[src/rtl/secuenciador_pkg.sv]
// Shared definitions for the sequencer: ALU opcodes, FSM states and
// instruction field positions.
package secuenciador_pkg;

  localparam logic [2:0] OP_SUM  = 3'd0;
  localparam logic [2:0] OP_COMP = 3'd1;
  localparam logic [2:0] OP_SL   = 3'd2;
  localparam logic [2:0] OP_SR   = 3'd3;
  localparam logic [2:0] OP_CMI  = 3'd4;
  localparam logic [2:0] OP_CMM  = 3'd5;
  localparam logic [2:0] OP_SA   = 3'd6;
  localparam logic [2:0] OP_LO   = 3'd7;

  typedef enum logic [2:0] {
    S_IDLE,
    S_FETCH,
    S_EXEC,
    S_WB,
    S_DONE
  } state_t;

  localparam int OPC_HI = 7;
  localparam int OPC_LO = 5;
  localparam int RA_HI  = 4;
  localparam int RA_LO  = 3;
  localparam int RB_HI  = 2;
  localparam int RB_LO  = 1;
  localparam int WB_BIT = 0;

  // SA and LO leave dato_mux untouched, so there is nothing to write back.
  function automatic logic wb_allowed(input logic [7:0] ins);
    return ins[WB_BIT] && (ins[OPC_HI:OPC_LO] != OP_SA) &&
           (ins[OPC_HI:OPC_LO] != OP_LO);
  endfunction

endpackage

[src/rtl/secuenciador_banco_registros.sv]
// 4x4-bit register file: one shared write port, three combinational reads
// (ALU operand A, operand B, debug).
module banco_registros (
  input  logic       clk,
  input  logic       rst_n,
  input  logic       we,
  input  logic [1:0] wsel,
  input  logic [3:0] wdata,
  input  logic [1:0] sel_a,
  input  logic [1:0] sel_b,
  input  logic [1:0] sel_d,
  output logic [3:0] rdata_a,
  output logic [3:0] rdata_b,
  output logic [3:0] rdata_d
);

  logic [3:0] regs [4];

  always_ff @(posedge clk or negedge rst_n) begin
    if (!rst_n) begin
      for (int i = 0; i < 4; i++) regs[i] <= '0;
    end else if (we) begin
      regs[wsel] <= wdata;
    end
  end

  assign rdata_a = regs[sel_a];
  assign rdata_b = regs[sel_b];
  assign rdata_d = regs[sel_d];

endmodule

[src/rtl/secuenciador.sv]
// Instruction sequencer feeding the 4-bit ALU: fetches from a loadable
// program memory, holds ALU operands for ALU_LAT cycles, writes results back.
module secuenciador
  import secuenciador_pkg::*;
#(
  parameter int AW      = 4,
  parameter int ALU_LAT = 3
) (
  input  logic          clk,
  input  logic          rst_n,
  input  logic          load_en,
  input  logic [AW-1:0] load_addr,
  input  logic [7:0]    load_data,
  input  logic          reg_we,
  input  logic [1:0]    reg_sel,
  input  logic [3:0]    reg_wdata,
  output logic [3:0]    reg_rdata,
  input  logic          start,
  input  logic [AW:0]   prog_len,
  output logic [7:0]    instr,
  output logic [3:0]    A,
  output logic [3:0]    B,
  input  logic [3:0]    dato_mux,
  output logic          busy,
  output logic          done,
  output logic [AW-1:0] pc,
  output logic          wb_valid,
  output logic [1:0]    wb_sel,
  output logic [3:0]    wb_data
);

  localparam int              CW      = (ALU_LAT > 1) ? $clog2(ALU_LAT) : 1;
  localparam logic [CW-1:0]   CNT_END = CW'(ALU_LAT - 1);
  localparam logic [AW:0]     LEN_MAX = (AW+1)'(1 << AW);

  state_t        state;
  logic [CW-1:0] cnt;
  logic [AW:0]   len;
  logic [7:0]    mem [1 << AW];
  logic [7:0]    fetch_word;
  logic          idle;
  logic          wb_fire;
  logic [1:0]    wb_sel_q;
  logic [3:0]    wb_data_q;
  logic [3:0]    rd_a;
  logic [3:0]    rd_b;
  logic          rf_we;
  logic [1:0]    rf_wsel;
  logic [3:0]    rf_wdata;
  logic [AW:0]   len_clamp;
  logic [AW-1:0] pc_inc;
  logic          last_instr;

  assign idle       = (state == S_IDLE) || (state == S_DONE);
  assign fetch_word = mem[pc];
  assign wb_fire    = (state == S_WB) && wb_allowed(instr);
  assign len_clamp  = (prog_len > LEN_MAX) ? LEN_MAX : prog_len;
  assign pc_inc     = (pc == {AW{1'b1}}) ? pc : pc + AW'(1);
  assign last_instr = (({1'b0, pc} + (AW+1)'(1)) == len);

  // Presets only happen while idle and writebacks only in WB, so the two never collide.
  assign rf_we    = wb_fire || (reg_we && idle);
  assign rf_wsel  = wb_fire ? instr[RA_HI:RA_LO] : reg_sel;
  assign rf_wdata = wb_fire ? dato_mux : reg_wdata;

  assign wb_valid = wb_fire;
  assign wb_sel   = wb_fire ? instr[RA_HI:RA_LO] : wb_sel_q;
  assign wb_data  = wb_fire ? dato_mux : wb_data_q;

  banco_registros u_regs (
    .clk     (clk),
    .rst_n   (rst_n),
    .we      (rf_we),
    .wsel    (rf_wsel),
    .wdata   (rf_wdata),
    .sel_a   (fetch_word[RA_HI:RA_LO]),
    .sel_b   (fetch_word[RB_HI:RB_LO]),
    .sel_d   (reg_sel),
    .rdata_a (rd_a),
    .rdata_b (rd_b),
    .rdata_d (reg_rdata)
  );

  // Program memory survives reset so a program can be rerun after an abort.
  always_ff @(posedge clk) begin
    if (load_en && idle) mem[load_addr] <= load_data;
  end

  always_ff @(posedge clk or negedge rst_n) begin
    if (!rst_n) begin
      state     <= S_IDLE;
      cnt       <= '0;
      len       <= '0;
      pc        <= '0;
      instr     <= '0;
      A         <= '0;
      B         <= '0;
      busy      <= 1'b0;
      done      <= 1'b0;
      wb_sel_q  <= '0;
      wb_data_q <= '0;
    end else begin
      if (wb_fire) begin
        wb_sel_q  <= instr[RA_HI:RA_LO];
        wb_data_q <= dato_mux;
      end
      case (state)
        S_IDLE, S_DONE: begin
          if (start) begin
            len <= len_clamp;
            pc  <= '0;
            if (prog_len == '0) begin
              state <= S_DONE;
              busy  <= 1'b0;
              done  <= 1'b1;
            end else begin
              state <= S_FETCH;
              busy  <= 1'b1;
              done  <= 1'b0;
            end
          end
        end
        S_FETCH: begin
          instr <= fetch_word;
          A     <= rd_a;
          B     <= rd_b;
          cnt   <= '0;
          state <= S_EXEC;
        end
        S_EXEC: begin
          cnt <= cnt + CW'(1);
          if (cnt == CNT_END) state <= S_WB;
        end
        S_WB: begin
          pc <= pc_inc;
          if (last_instr) begin
            state <= S_DONE;
            busy  <= 1'b0;
            done  <= 1'b1;
          end else begin
            state <= S_FETCH;
          end
        end
        default: begin
          state <= S_IDLE;
          busy  <= 1'b0;
          done  <= 1'b0;
        end
      endcase
    end
  end

endmodule
[config.mk]
export PLATFORM = ihp-sg13g2
export DESIGN_NAME = secuenciador
export DESIGN_NICKNAME = d
export VERILOG_FILES = /design/src/rtl/secuenciador_pkg.sv /design/src/rtl/secuenciador_banco_registros.sv /design/src/rtl/secuenciador.sv
export SDC_FILE = /design/constraint.sdc
export NUM_CORES = 1
export LEC_CHECK = 0
export BUFFER_PORTS_ARGS = -buffer_cell sg13g2_buf_2
export CORE_ASPECT_RATIO = 1.25
export CORE_MARGIN = 18
export CORE_UTILIZATION = 60
export CTS_CLUSTER_DIAMETER = 60
export DETAILED_ROUTE_END_ITERATION = 16
export PLACE_DENSITY_LB_ADDON = 0.3
export REMOVE_ABC_BUFFERS = 1
export SETUP_SLACK_MARGIN = 0.3
export SLEW_MARGIN = 10
export SYNTH_ARGS = -nofsm -noshare
export SYNTH_HDL_FRONTEND = slang
export SYNTH_SLANG_ARGS = --single-unit
[constraint.sdc]
create_clock -name clk -period 3.2 [get_ports clk]
set_clock_uncertainty 0.15 [all_clocks]
set_input_delay 0 -clock clk [delete_from_list [all_inputs] [get_ports clk]]
set_output_delay 0 -clock clk [all_outputs]
set_load 0.005 [all_outputs]
# Word-level counts from Yosys, hierarchy flattened
# Memory sizes are Yosys's and may differ from the RTL's.
# Index checks and enable logic that the tools add are counted.
dict set report word_totals {
  regBits 54
  ram_bits 128
  word_cells 97
  memories 1
}
dict set report classes {
  add_sub_neg 3
  order_cmp 6
  n_eq_ne 13
  muxes 36
  bitwise_logic 5
  reduce_logical 18
}
# name depth width rd rd_ports_with_merged_regs write_ports line
set memory_table {}
lappend memory_table {mem 16 8 1 0 1 secuenciador.sv:39} ;# logic [7:0] mem [1 << AW];
# cell n
set ops {}
lappend ops {{$mux W4} 11}
lappend ops {{$bmux W4 S2} 3}
lappend ops {{$bwmux W16} 1}
lappend ops {{$ge A3 B3 Y1 const B} 4}
lappend ops {{$mux W3} 4}
lappend ops {{$not A2 Y3} 4}
lappend ops {{$pmux W3 S4} 1}
lappend ops {{$demux W4 S2} 1}
lappend ops {{$mux W1} 8}
lappend ops {{$ne A2 B2 Y1 const B} 4}
lappend ops {{$pmux W4 S2} 1}
lappend ops {{$eq A3 B2 Y1 const B} 2}
lappend ops {{$logic_and A1 B1 Y1} 6}
lappend ops {{$ne A3 B3 Y1 const B} 2}
lappend ops {{$pmux W1 S3} 2}
lappend ops {{$reduce_and A3 Y1} 2}
lappend ops {{$add A4 B1 Y5 const B} 1}
lappend ops {{$eq A5 B5 Y1} 1}
lappend ops {{$gt A5 B5 Y1 const B} 1}
lappend ops {{$logic_not A5 Y1} 1}
lappend ops {{$mux W5} 1}
lappend ops {{$add A4 B1 Y4 const B} 1}
lappend ops {{$eq A4 B4 Y1 const B} 1}
lappend ops {{$mux W2} 2}
lappend ops {{12 further kinds} 16}

# Longest topological paths before layout
# Gate-level depths: netlist (run 1).
dict set report logic_depth {
  word_depth 11
  ltp_mapped 9
  mapped_depth_nobuf 6
}

# Hierarchy
# From an unflattened synthesis (run 1), not the netlist that was laid out.
dict set report hier_totals {
  hier_cells 628
  hier_area_um2 16012.0
}
# module n_inst cells_per_inst area_each_um2 seq_area_each_um2
set by_module_without_submodules {}
lappend by_module_without_submodules {secuenciador 1 575 14379.0 8132.1}
lappend by_module_without_submodules {banco_registros 1 53 1633.0 783.8}

# Worst setup path before layout (run 1)
# No wires, ideal clock.
dict set report synth_path {
  path_type {register to register}
  startpoint {register pc[0]}
  endpoint {register instr[7]}
  setup_time_ps 122
  arrival_time_ps 1230
  path_slack_ps 1698
  stages_incl_launch_ff 8
  synth_period_minus_slack_ps 1502
  path_cell_list {dfrbpq_1 > buf_8 > buf_8 > buf_4 > buf_4 > mux4_1 > mux4_1 > mux2_1}
}
dict set report synth_between {
  elab_chain_len 1
}
# item line
set synth_rtl {}
lappend synth_rtl {{from (decl)} secuenciador.sv:26} ;# output logic [AW-1:0] pc,
lappend synth_rtl {{from (signal assigned)} secuenciador.sv:135} ;# pc <= pc_inc;
lappend synth_rtl {{$mem_v2 Z16 W8} n/a}
lappend synth_rtl {{to (signal assigned)} secuenciador.sv:124} ;# instr <= fetch_word;
lappend synth_rtl {{to (decl)} secuenciador.sv:20} ;# output logic [7:0] instr,
# Every way passes these cells.
# A chain may end at the register's enable or synchronous reset.

# Worst setup path after layout (run 1)
dict set report layout_path {
  startpoint {register pc[2]}
  endpoint {register B[1]}
}
dict set report layout_between {
  elab_chain_len 5
}
# item line
set layout_rtl {}
lappend layout_rtl {{$mem_v2 Z16 W8} n/a}
lappend layout_rtl {{$not A2 Y3 (not written as such)} secuenciador_banco_registros.sv:28} ;# assign rdata_b = regs[sel_b];
lappend layout_rtl {{$bmux W4 S2} secuenciador_banco_registros.sv:28}
lappend layout_rtl {{$mux W4 (not written as such) (2 in series)} secuenciador_banco_registros.sv:28}
lappend layout_rtl {{to (signal assigned)} secuenciador.sv:126} ;# B <= rd_b;
lappend layout_rtl {{to (decl)} secuenciador.sv:22} ;# output logic [3:0] B,
# Every way passes these cells. The select of a mux whose other input is x is not followed.

==> impl_metrics.toml, run 1 <==
[die]
initial_core_util_pct = 61.10
row_count = 48
die_h_um = 220.2
io_pins = 65
fp.dieArea_um2 = 40370
die_w_um = 183.4
taps = 0
core-area_um2 = 26650

[drt]
wl_per_cell_um = 32.41
avgViaCountPerCell = 6.463
drt-total-wl_um = 30590
ant_nets = 0
vias = 6101
dr.pass1.iters = 5
drc = 0
drtIter0Drc = 443

[sta]
drv_fanout = 1
finalHoldViolations = 0
tns_ps = 0
setup_violations = 0
drv_slew = 0
tightestPinTransition_ps = 833.4
min_period_over_period_pct = 69.54
rsz0062_at_grt = "no"
whs_ps = 48.09
slew_headroom_pct = 66.76
period_minus_slack_ps = 2225
timing.fmax_mhz = 449.4

[grt]
grt_overflow = 0
grt_max_degree = 17
grt.total_usage_pct = 10.20
grt_pass1_wl_um = 46110
first_global_vias = 6225
antenna_found_initial = 0

[finish]
nets = 968
num_antenna_cells = 0
drive_above_1_share_pct = 12.82
syn_to_final_growth_pct = 20.78
fin_cells = 944
utilization_pct = 73.80

[power_and_ir_drop]
clkPwrFrac_pct = 23.6
powerDensity_nw_per_um2 = 477.5
p_int_mw = 7.366
ir_drop_mv = 3.714
sequentialPowerShare_pct = 52.8
p_sw_mw = 2.025
swShare_pct = 21.56
p_leak_nw = 604.4
pwr-share-comb_pct = 23.6

[clocking]
path_clk_slew_ps = 30
cts-buffers-inserted = 49
cts.repair.resized = 0
htreeDepth = 5
cts.sinks = 182
root_buffer = "buf_8"
clock_latency_ps = 370
clk_path_buf_depth = 3
cts_tree = "built"

[status]
status = "finished, violations left"
failed_checks = "max-fanout violations"

[worst_setup_path]
reg2reg_from = "pc[2]$_DFFE_PN0P_"
crit_start = "pc[2]$_DFFE_PN0P_"
worstSetupEndpointType = "register"
worstSetupPathType = "reg -> reg"
crit_fanout = 8
worst_setup_path_start_kind = "register"
critPathRequiredTime_ps = 3300
critPathArrivalTime_ps = 2320

[synthesis]
ys_ff_latch = 182
synth_ff_type = "dfrbpq_1"
syn_avg_cell_area_um2 = 24.41
synth_area_um2 = 16280
synth_most_common_cell = "mux2_1"
ys_seq_area_share_pct = 54.75
yosysWarnings = 1
synth_cell_types = 35
yosys-top-cells-count = "mux2_1 (191), dfrbpq_1 (182), mux4_1 (38)"
synthCells = 667
synth_top_area_share_pct = 54.75
yosysTopAreaCell = "dfrbpq_1"
synth_area_leaders = "dfrbpq_1 (55%), mux2_1 (21%), mux4_1 (8.9%), o21ai_1 (1.5%), nand2_1 (1.4%)"

[placement]
io_buffers = 64
post-dp-hpwl_um = 21260
routabilityCongestion = 0.4594
dp_cells = 844

[flow_run]
drv_cap = 0

[min_path]
hp-start = "load_data[3]"
hp-class = "in -> reg"
## path summary, 6_finish.rpt
| check | end | slack (ps) | depth (start not counted) |
|---|---|---|---|
| worst max-delay path | B[1]$_DFFE_PN0P_ | 970 | 9 |
| worst min-delay path | mem[7][3]$_DFFE_PP_ | 50 | 3 |
| worst max register to register | B[1]$_DFFE_PN0P_ | 970 | 9 |
| worst min register to register | B[2]$_DFFE_PN0P_ | 140 | 2 |
| max in group asynchronous | instr[5]$_DFFE_PN0P_ | 2340 | 4 |
| min in group asynchronous | state[2]$_DFFE_PN0P_ | 80 | 2 |
## flip-flops by register name, summed over array words and instances, names as in the netlist
| name | flops |
|---|---|
| busy | 1 |
| pc | 4 |
| instr | 8 |
| mem | 128 |
| u_regs.regs | 16 |
| B | 4 |
| done | 1 |
| len | 5 |
| state | 3 |
| wb_data_q | 4 |
| cnt | 2 |
| A | 4 |
| wb_sel_q | 2 |
## cell type report
| type | count | area (um2) |
|---|---|---|
| fill | 990 | 6982 |
| clock buffer | 49 | 1504 |
| multi-input combinational | 402 | 6543 |
| clock inverter | 10 | 54.43 |
| inverter | 15 | 87.09 |
| sequential | 182 | 8916 |
| tie | 128 | 929.0 |
| timing repair buffer | 158 | 1635 |
## placed cells by master (no fill, tap or decap), drive strengths merged, types with 3 or more instances in the layout
cell type	instances
mux2	191
dfrbpq	182
buf	166
tiehi	128
dlygate4sd3	41
mux4	38
nand2	34
o21ai	27
inv	25
nor2	23
nand2b	20
a22oi	9
nand3	8
a21oi	8
a21o	7
a221oi	6
nor2b	5
nor4	4
and3	4
nor3	4
nand4	3
and2	3
## per-stage QoR
step	instance area, um2	setup WS [ps]	power, mW
3_5_place_dp	17440	1011	7.072
2_1_floorplan	16470	984.0	6.422
5_1_grt	19670	848.3	9.733
3_3_place_gp	17440	1023	6.979
4_1_cts	19670	994.8	9.384
6_report	19670	974.7	9.392
## logic make-up (layout without fill, tap and decap cells)
family	count (synthesis)	in the layout	share of synthesized area [%]
mux	229	229	30.17
flops	182	182	54.75
simple gates	114	114	6.195
buf+inv	82	232	5.025
compound gates	57	57	3.630
xor+xnor	2	2	0.1783
other cells	1	128	0.04457
## worst max-delay path: stages, from the launching register on
cell	delay (ps)
dfrbpq_1	370
buf_1	210
buf_1	290
buf_1	250
mux4_1	180
mux2_1	130
o21ai_1	130
buf_1	190
a21o_1	150
o21ai_1	60
## power by group through the flow
stage	combinational, mW	sequential, mW	clock [mW]
final	2.22	4.96	2.21
after global routing	2.38	5.03	2.32
after CTS	2.20	4.96	2.22
after detailed placement	2.09	4.98	0
after global placement	2.04	4.94	0
after floorplan	1.54	4.88	0
## per-layer routing
metal | vias to the layer above | wire (um) | track usage, %
Metal2 | 2877 | 17420 | 28.49
Metal4 | 2 | 1455 | 0.5128
Metal3 | 218 | 11710 | 13.61
Metal5 | - | 2 | 0
Metal1 | 3004 | - | -
## timing repair
| action | CTS | global route |
|---|---|---|
| setup buffers | 0 | 0 |
| hold endpoints to repair | 149 | 0 |
| endpoints found under the setup margin | 0 | 0 |
| hold buffers | 41 | 0 |
Power figures use the tool's default switching activity.
==> run 2: changes to the inputs <==
Settings changed: ABC_AREA from default to 1.
Clock period 3.2 ns to 2.35 ns, I/O delays scaled along.
==> run 2 against run 1 <==
Clock power grew 37%. Sequential share of layout area shrank 1.1 points. Highest routed layer unchanged. Die area shrank 0.54%. Critical endpoint is now u_regs.regs[3]$_DFFE_PN0P_. Maximum frequency grew 16%. The flow still finishes with violations (max-fanout violations). Count of clock-buffer cells in the layout is the same.
==> impl_metrics.toml, run 2 <==
[synthesis]
synth-compound-area-share_pct = 13.91
synth_area_um2 = 16180
ys_ff_latch = 182
synthCells = 1049
synth_comb_area_leader = "simple AND/OR/NAND/NOR gates"
ys_seq_area_share_pct = 55.12
muxShareOfSynthArea_pct = 0.1122
synth_area_leaders = "dfrbpq_1 (55%), nand2_1 (12%), o21ai_1 (9.6%), nand3_1 (5.6%), nand2b_1 (2.9%)"
syn_avg_cell_area_um2 = 15.42
synth_ff_type = "dfrbpq_1"
synth_most_common_cell = "nand2_1"
synth_top_area_share_pct = 55.12
synth-simple-area-share_pct = 24.09
yosysTopAreaCell = "dfrbpq_1"
yosysWarnings = 1
synth_cell_types = 29
synthXorXnorAreaFrac_pct = 0.6281
yosys-top-cells-count = "nand2_1 (275), dfrbpq_1 (182), o21ai_1 (171)"

[die]
die_w_um = 182.9
fp.dieArea_um2 = 40150
row_count = 48
io_pins = 65
die_h_um = 219.6
taps = 0
core-area_um2 = 26560
initial_core_util_pct = 60.90

[clocking]
root_buffer = "buf_8"
cts-buffers-inserted = 49
path_clk_slew_ps = 30
clk_path_buf_depth = 3
cts_tree = "built"
cts.sinks = 182
htreeDepth = 5
clock_latency_ps = 370

[drt]
wl_metal3_um = 13520
wl_metal4_um = 2112
vias = 8126
dr.pass1.iters = 5
drt-total-wl_um = 33830
drtIter0Drc = 503
avgViaCountPerCell = 5.846
drt-metal2-wl_um = 18130
drc = 0
ant_nets = 0
wl_per_cell_um = 24.34

[power_and_ir_drop]
p_sw_mw = 3.503
finalPower_mw = 13.17
p_int_mw = 9.662
ir_drop_mv = 11.29
swShare_pct = 26.61
clkPwrFrac_pct = 23.0
p_leak_nw = 541.7
powerDensity_nw_per_um2 = 652.7
sequentialPowerShare_pct = 51.1
pwr-share-comb_pct = 25.9

[worst_setup_path]
ff2ff_setup_slack_ps = 440
worst_setup_path_start_kind = "register"
critPathArrivalTime_ps = 2010
worstSetupEndpointType = "register"
critPathRequiredTime_ps = 2450
crit_fanout = 8
worstSetupPathType = "reg -> reg"

[status]
status = "finished, violations left"
failed_checks = "max-fanout violations"

[grt]
grt_max_degree = 17
grt.total_usage_pct = 11.49
grt_overflow = 0
grt_pass1_wl_um = 53080
antenna_found_initial = 0
first_global_vias = 7979

[finish]
utilization_pct = 75.94
top_register = "mem"
final_cell_mix = "nand2_1 (275), dfrbpq_1 (182), o21ai_1 (171), tiehi (128), buf_1 (104)"
nets = 1414
num_antenna_cells = 0
fin_cells = 1390
largest_reg_flops = 128
reg.largest.list = "mem (128), u_regs.regs (16), instr (8)"
post-route-cell-area_um2 = 20170
drive_above_1_share_pct = 9.784
syn_to_final_growth_pct = 24.70
final_common_cell = "nand2_1"

[flow_run]
drv_cap = 0

[sta]
rsz0062_at_grt = "no"
tns_ps = 0
min_period_over_period_pct = 81.44
slew_headroom_pct = 86.37
finalHoldViolations = 0
fin_ws_ps = 436.2
tightestPinTransition_ps = 341.8
drv_slew = 0
whs_ps = 65.27
period_minus_slack_ps = 1914
timing.fmax_mhz = 522.5
drv_fanout = 1
setup_violations = 0

[placement]
place_area_um2 = 17860
place_ws_ps = 379.6
io_buffers = 64
routabilityCongestion = 0.4995
post-dp-hpwl_um = 24870
dp_cells = 1283

[min_path]
hp-class = "in -> reg"
==> run 2: cell count changes after synthesis, sizes merged, moves of 5 or more <==
cell and change:
nand3 +91, mux4 -38, nor2b +10, nand2 +246, a21oi +40, nand2b +31
mux2 -190, o21ai +144, inv +60, nor2 +5, buf -9
==> run 2: kinds of logic (layout without fill, tap and decap cells) <==
logic type             count (synthesis)  count (layout)
AO/OA/AOI/OAI                        241             241
multiplexers                           1               1
AND/OR/NAND/NOR                      484             484
XOR/XNOR                               7               7
other                                  1             128
buffers and inverters                133             347
flip-flops                           182             182
==> run 2: power by group through the flow <==
stage                     sequential (mW)  clock, mW  combinational [mW]
after floorplan                      6.62          0                2.14
after global placement               6.73          0                3.13
after detailed placement             6.76          0                3.21
after CTS                            6.73       3.04                3.35
after global routing                 6.83       3.18                3.85
final                                6.73       3.03                3.41
==> run 2: path summary, 6_finish.rpt <==
check                                startpoint                          to  cells after the start
max reg2reg                state[1]$_DFFE_PN0P_  u_regs.regs[3]$_DFFE_PN0P_                     10
min reg2reg                mem[14][6]$_DFFE_PP_        mem[14][6]$_DFFE_PP_                      2
min in group asynchronous                 rst_n      wb_data_q[3]$_DFF_PN0_                      2
max                        state[1]$_DFFE_PN0P_  u_regs.regs[3]$_DFFE_PN0P_                     10
max in group asynchronous                 rst_n            A[1]$_DFFE_PN0P_                      4
min                                load_data[4]         mem[5][4]$_DFFE_PP_                      4
==> run 2: layer usage <==
layer / global-route usage, % / vias to the layer above / part of all wire, %
Metal5: 0 / - / 0.20
Metal1: - / 4145 / -
Metal4: 0.3700 / 7 / 6.2
Metal2: 30.95 / 3682 / 54
Metal3: 16.39 / 292 / 40
==> run 2: layout make-up <==
type / instances / area [um2]
sequential: 182 / 8916
clock buffer: 49 / 1504
clock inverter: 10 / 54.43
multi-input combinational: 733 / 6278
timing repair buffer: 213 / 2063
fill: 1130 / 6390
tie: 128 / 929.0
inverter: 75 / 428.2
==> run 2: worst max-delay path, cell delays in order, from the launching register on <==
cell and delay (ps):
dfrbpq_1 210, inv_2 40, nor3_2 150, nand2_2 110, inv_4 60, buf_1 150, a21oi_1 130, nor2b_2 90
nand2_2 120, o21ai_1 160, dlygate4sd3_1 430
==> run 2: timing repair <==
action	4_1_cts	5_1_grt
resized for setup	0	3
setup endpoints to repair	0	16
hold endpoints to repair	170	0
setup buffers	0	4
hold buffers	44	0
==> run 3: changes to the inputs <==
Settings changed: CORE_UTILIZATION 60 to 54.
Clock period 2.35 ns to 1.7 ns, I/O delays scaled along.
==> run 3 against run 2 <==
The flow still finishes with violations (max-fanout violations). Flip-flop and latch count stayed put. Count of clock-buffer cells in the layout stayed put. Global-route usage is 0.55 points lower. Clock power is 38% higher. Hold slack worse by 36 ps. Highest routed layer is now Metal4.
==> impl_metrics.toml, run 3 (synthesis gave the netlist of run 2 again) <==
[placement]
routabilityCongestion = 0.4957
post-dp-hpwl_um = 25330
place_area_um2 = 18100
io_buffers = 64

[drt]
wl_per_cell_um = 25.68
ant_nets = 0
vias = 8611
drt-total-wl_um = 37490
dr.pass1.iters = 5
wl_metal4_um = 2871
avgViaCountPerCell = 5.898
drtIter0Drc = 782
wl_metal3_um = 14540
drt-metal2-wl_um = 20070
drc = 0

[status]
failed_checks = "max-fanout violations"
status = "finished, violations left"

[grt]
grt_overflow = 0
antenna_found_initial = 0
grt.total_usage_pct = 10.94
grt_max_degree = 17
first_global_vias = 8219
grt_pass1_wl_um = 54940

[finish]
top_register = "mem"
final_common_cell = "nand2_1"
largest_reg_flops = 128
reg.largest.list = "mem (128), u_regs.regs (16), instr (8)"
utilization_pct = 73.80
num-fill-cells = 1233
nets = 1484
num_antenna_cells = 0
final_cell_mix = "nand2_1 (236), dfrbpq_1 (177), o21ai_1 (171), tiehi (128), buf_1 (108)"
post-route-cell-area_um2 = 21560
drive_above_1_share_pct = 19.59
syn_to_final_growth_pct = 33.27

[die]
die_w_um = 190.8
io_pins = 65
row_count = 50
die_h_um = 229.5
taps = 0
core-area_um2 = 29210
initial_core_util_pct = 55.38
fp.dieArea_um2 = 43790

[worst_setup_path]
critPathSlowestCell = "dfrbpq_2"
critPathArrivalTime_ps = 1710
path_buf_inv = 3
worstSetupEndpointType = "register"
crit_fanout = 5
worstSetupPathType = "reg -> reg"
critPathRequiredTime_ps = 1800
worst_setup_path_start_kind = "register"
path_cells = "buf_2 > nand2_2 > buf_2 > buf_8 > o21ai_1 > nand2_2 > xnor2_1 > nand3_1 > nand2_2 > and2_2 > nand2_2 > o21ai_1"
slowest_delay_ps = 220
cpLargestDelayFamily = "simple AND/OR/NAND/NOR gates"
cpMostUsedCell = "nand2_2"

[power_and_ir_drop]
powerDensity_nw_per_um2 = 895.7
finalPower_mw = 19.31
p_leak_nw = 655.4
ir_drop_mv = 29.98

[sta]
period_minus_slack_ps = 1611
min_period_over_period_pct = 94.79
timing.fmax_mhz = 620.6
rsz0062_at_grt = "yes"
drv_fanout = 1
tightestPinTransition_ps = 329.2
finalHoldViolations = 0
setup_violations = 0
slew_headroom_pct = 86.87
whs_ps = 29.19
drv_slew = 0

[flow_run]
drv_cap = 0

[clocking]
htreeDepth = 5
cts_tree = "built"
clk_path_buf_depth = 3
cts.sinks = 182
path_clk_slew_ps = 30
clock_latency_ps = 380
root_buffer = "buf_8"
cts-buffers-inserted = 49

[min_path]
hp-class = "in -> reg"
run 3: cell type report:
cell class              count  area, um2  share of cell area (%)
repair buffers            283       3190                   14.80
clock buffers              49       1504                   6.977
inverters                  75      450.0                   2.087
flip-flops and latches    182       8925                   41.40
tie cells                 128      929.0                   4.309
multi-input cells         733       6506                   30.18
clock inverters            10      54.43                  0.2525
run 3: worst register-to-register path: stages (launching register included):
cell and delay, ps:
dfrbpq_2 220, buf_2 100, nand2_2 90, buf_2 110, buf_8 80, o21ai_1 130
nand2_2 90, xnor2_1 80, nand3_1 110, nand2_2 50, and2_2 140, nand2_2 80
o21ai_1 50
run 3: power breakdown:
part,internal [mW],switching [mW]
registers,8.59,0.753
clock network,2.81,1.38
logic,2.62,3.15
run 3: final timing paths:
| path | to | cells after the start | startpoint | slack (ps) |
|---|---|---|---|---|
| max | done$_DFFE_PN0P_ | 12 | pc[1]$_DFFE_PN0P_ | 90 |
| min reg2reg | mem[8][4]$_DFFE_PP_ | 2 | mem[8][4]$_DFFE_PP_ | 130 |
| max in group asynchronous | instr[2]$_DFFE_PN0P_ | 4 | rst_n | 850 |
| min | len[1]$_DFFE_PN0P_ | 4 | prog_len[1] | 30 |
| min in group asynchronous | len[2]$_DFFE_PN0P_ | 2 | rst_n | 70 |
| max reg2reg | done$_DFFE_PN0P_ | 12 | pc[1]$_DFFE_PN0P_ | 90 |
run 3: timing repair:
action                                  in CTS  in global routing
hold buffers                                32                  0
setup buffers                               39                 26
endpoints found under the setup margin     164                175
endpoints found under the hold margin      198                  0
gates resized for setup                     72                101
pin swaps                                   30                 36
run 3: routing by layer:
| layer | vias up | part of all wire (%) | GRT usage, % |
|---|---|---|---|
| Metal1 | 4279 | - | - |
| Metal2 | 3927 | 54 | 29.80 |
| Metal3 | 405 | 39 | 15.35 |
| Metal4 | 0 | 7.7 | 0.3591 |
| Metal5 | - | 0 | 0 |
run 3: through the flow:
| stage | worst slack [ps] | cells | TNS (ps) |
|---|---|---|---|
| finish | 88.61 | 1460 | 0 |
| global route | -31.38 | 1460 | -45.86 |
| CTS | 164.3 | 1434 | 0 |
| detailed placement | -22.57 | 1304 | -36.15 |
| global placement | 76.79 | 1304 | 0 |
| floorplan | -571.1 | 1118 | -7326 |
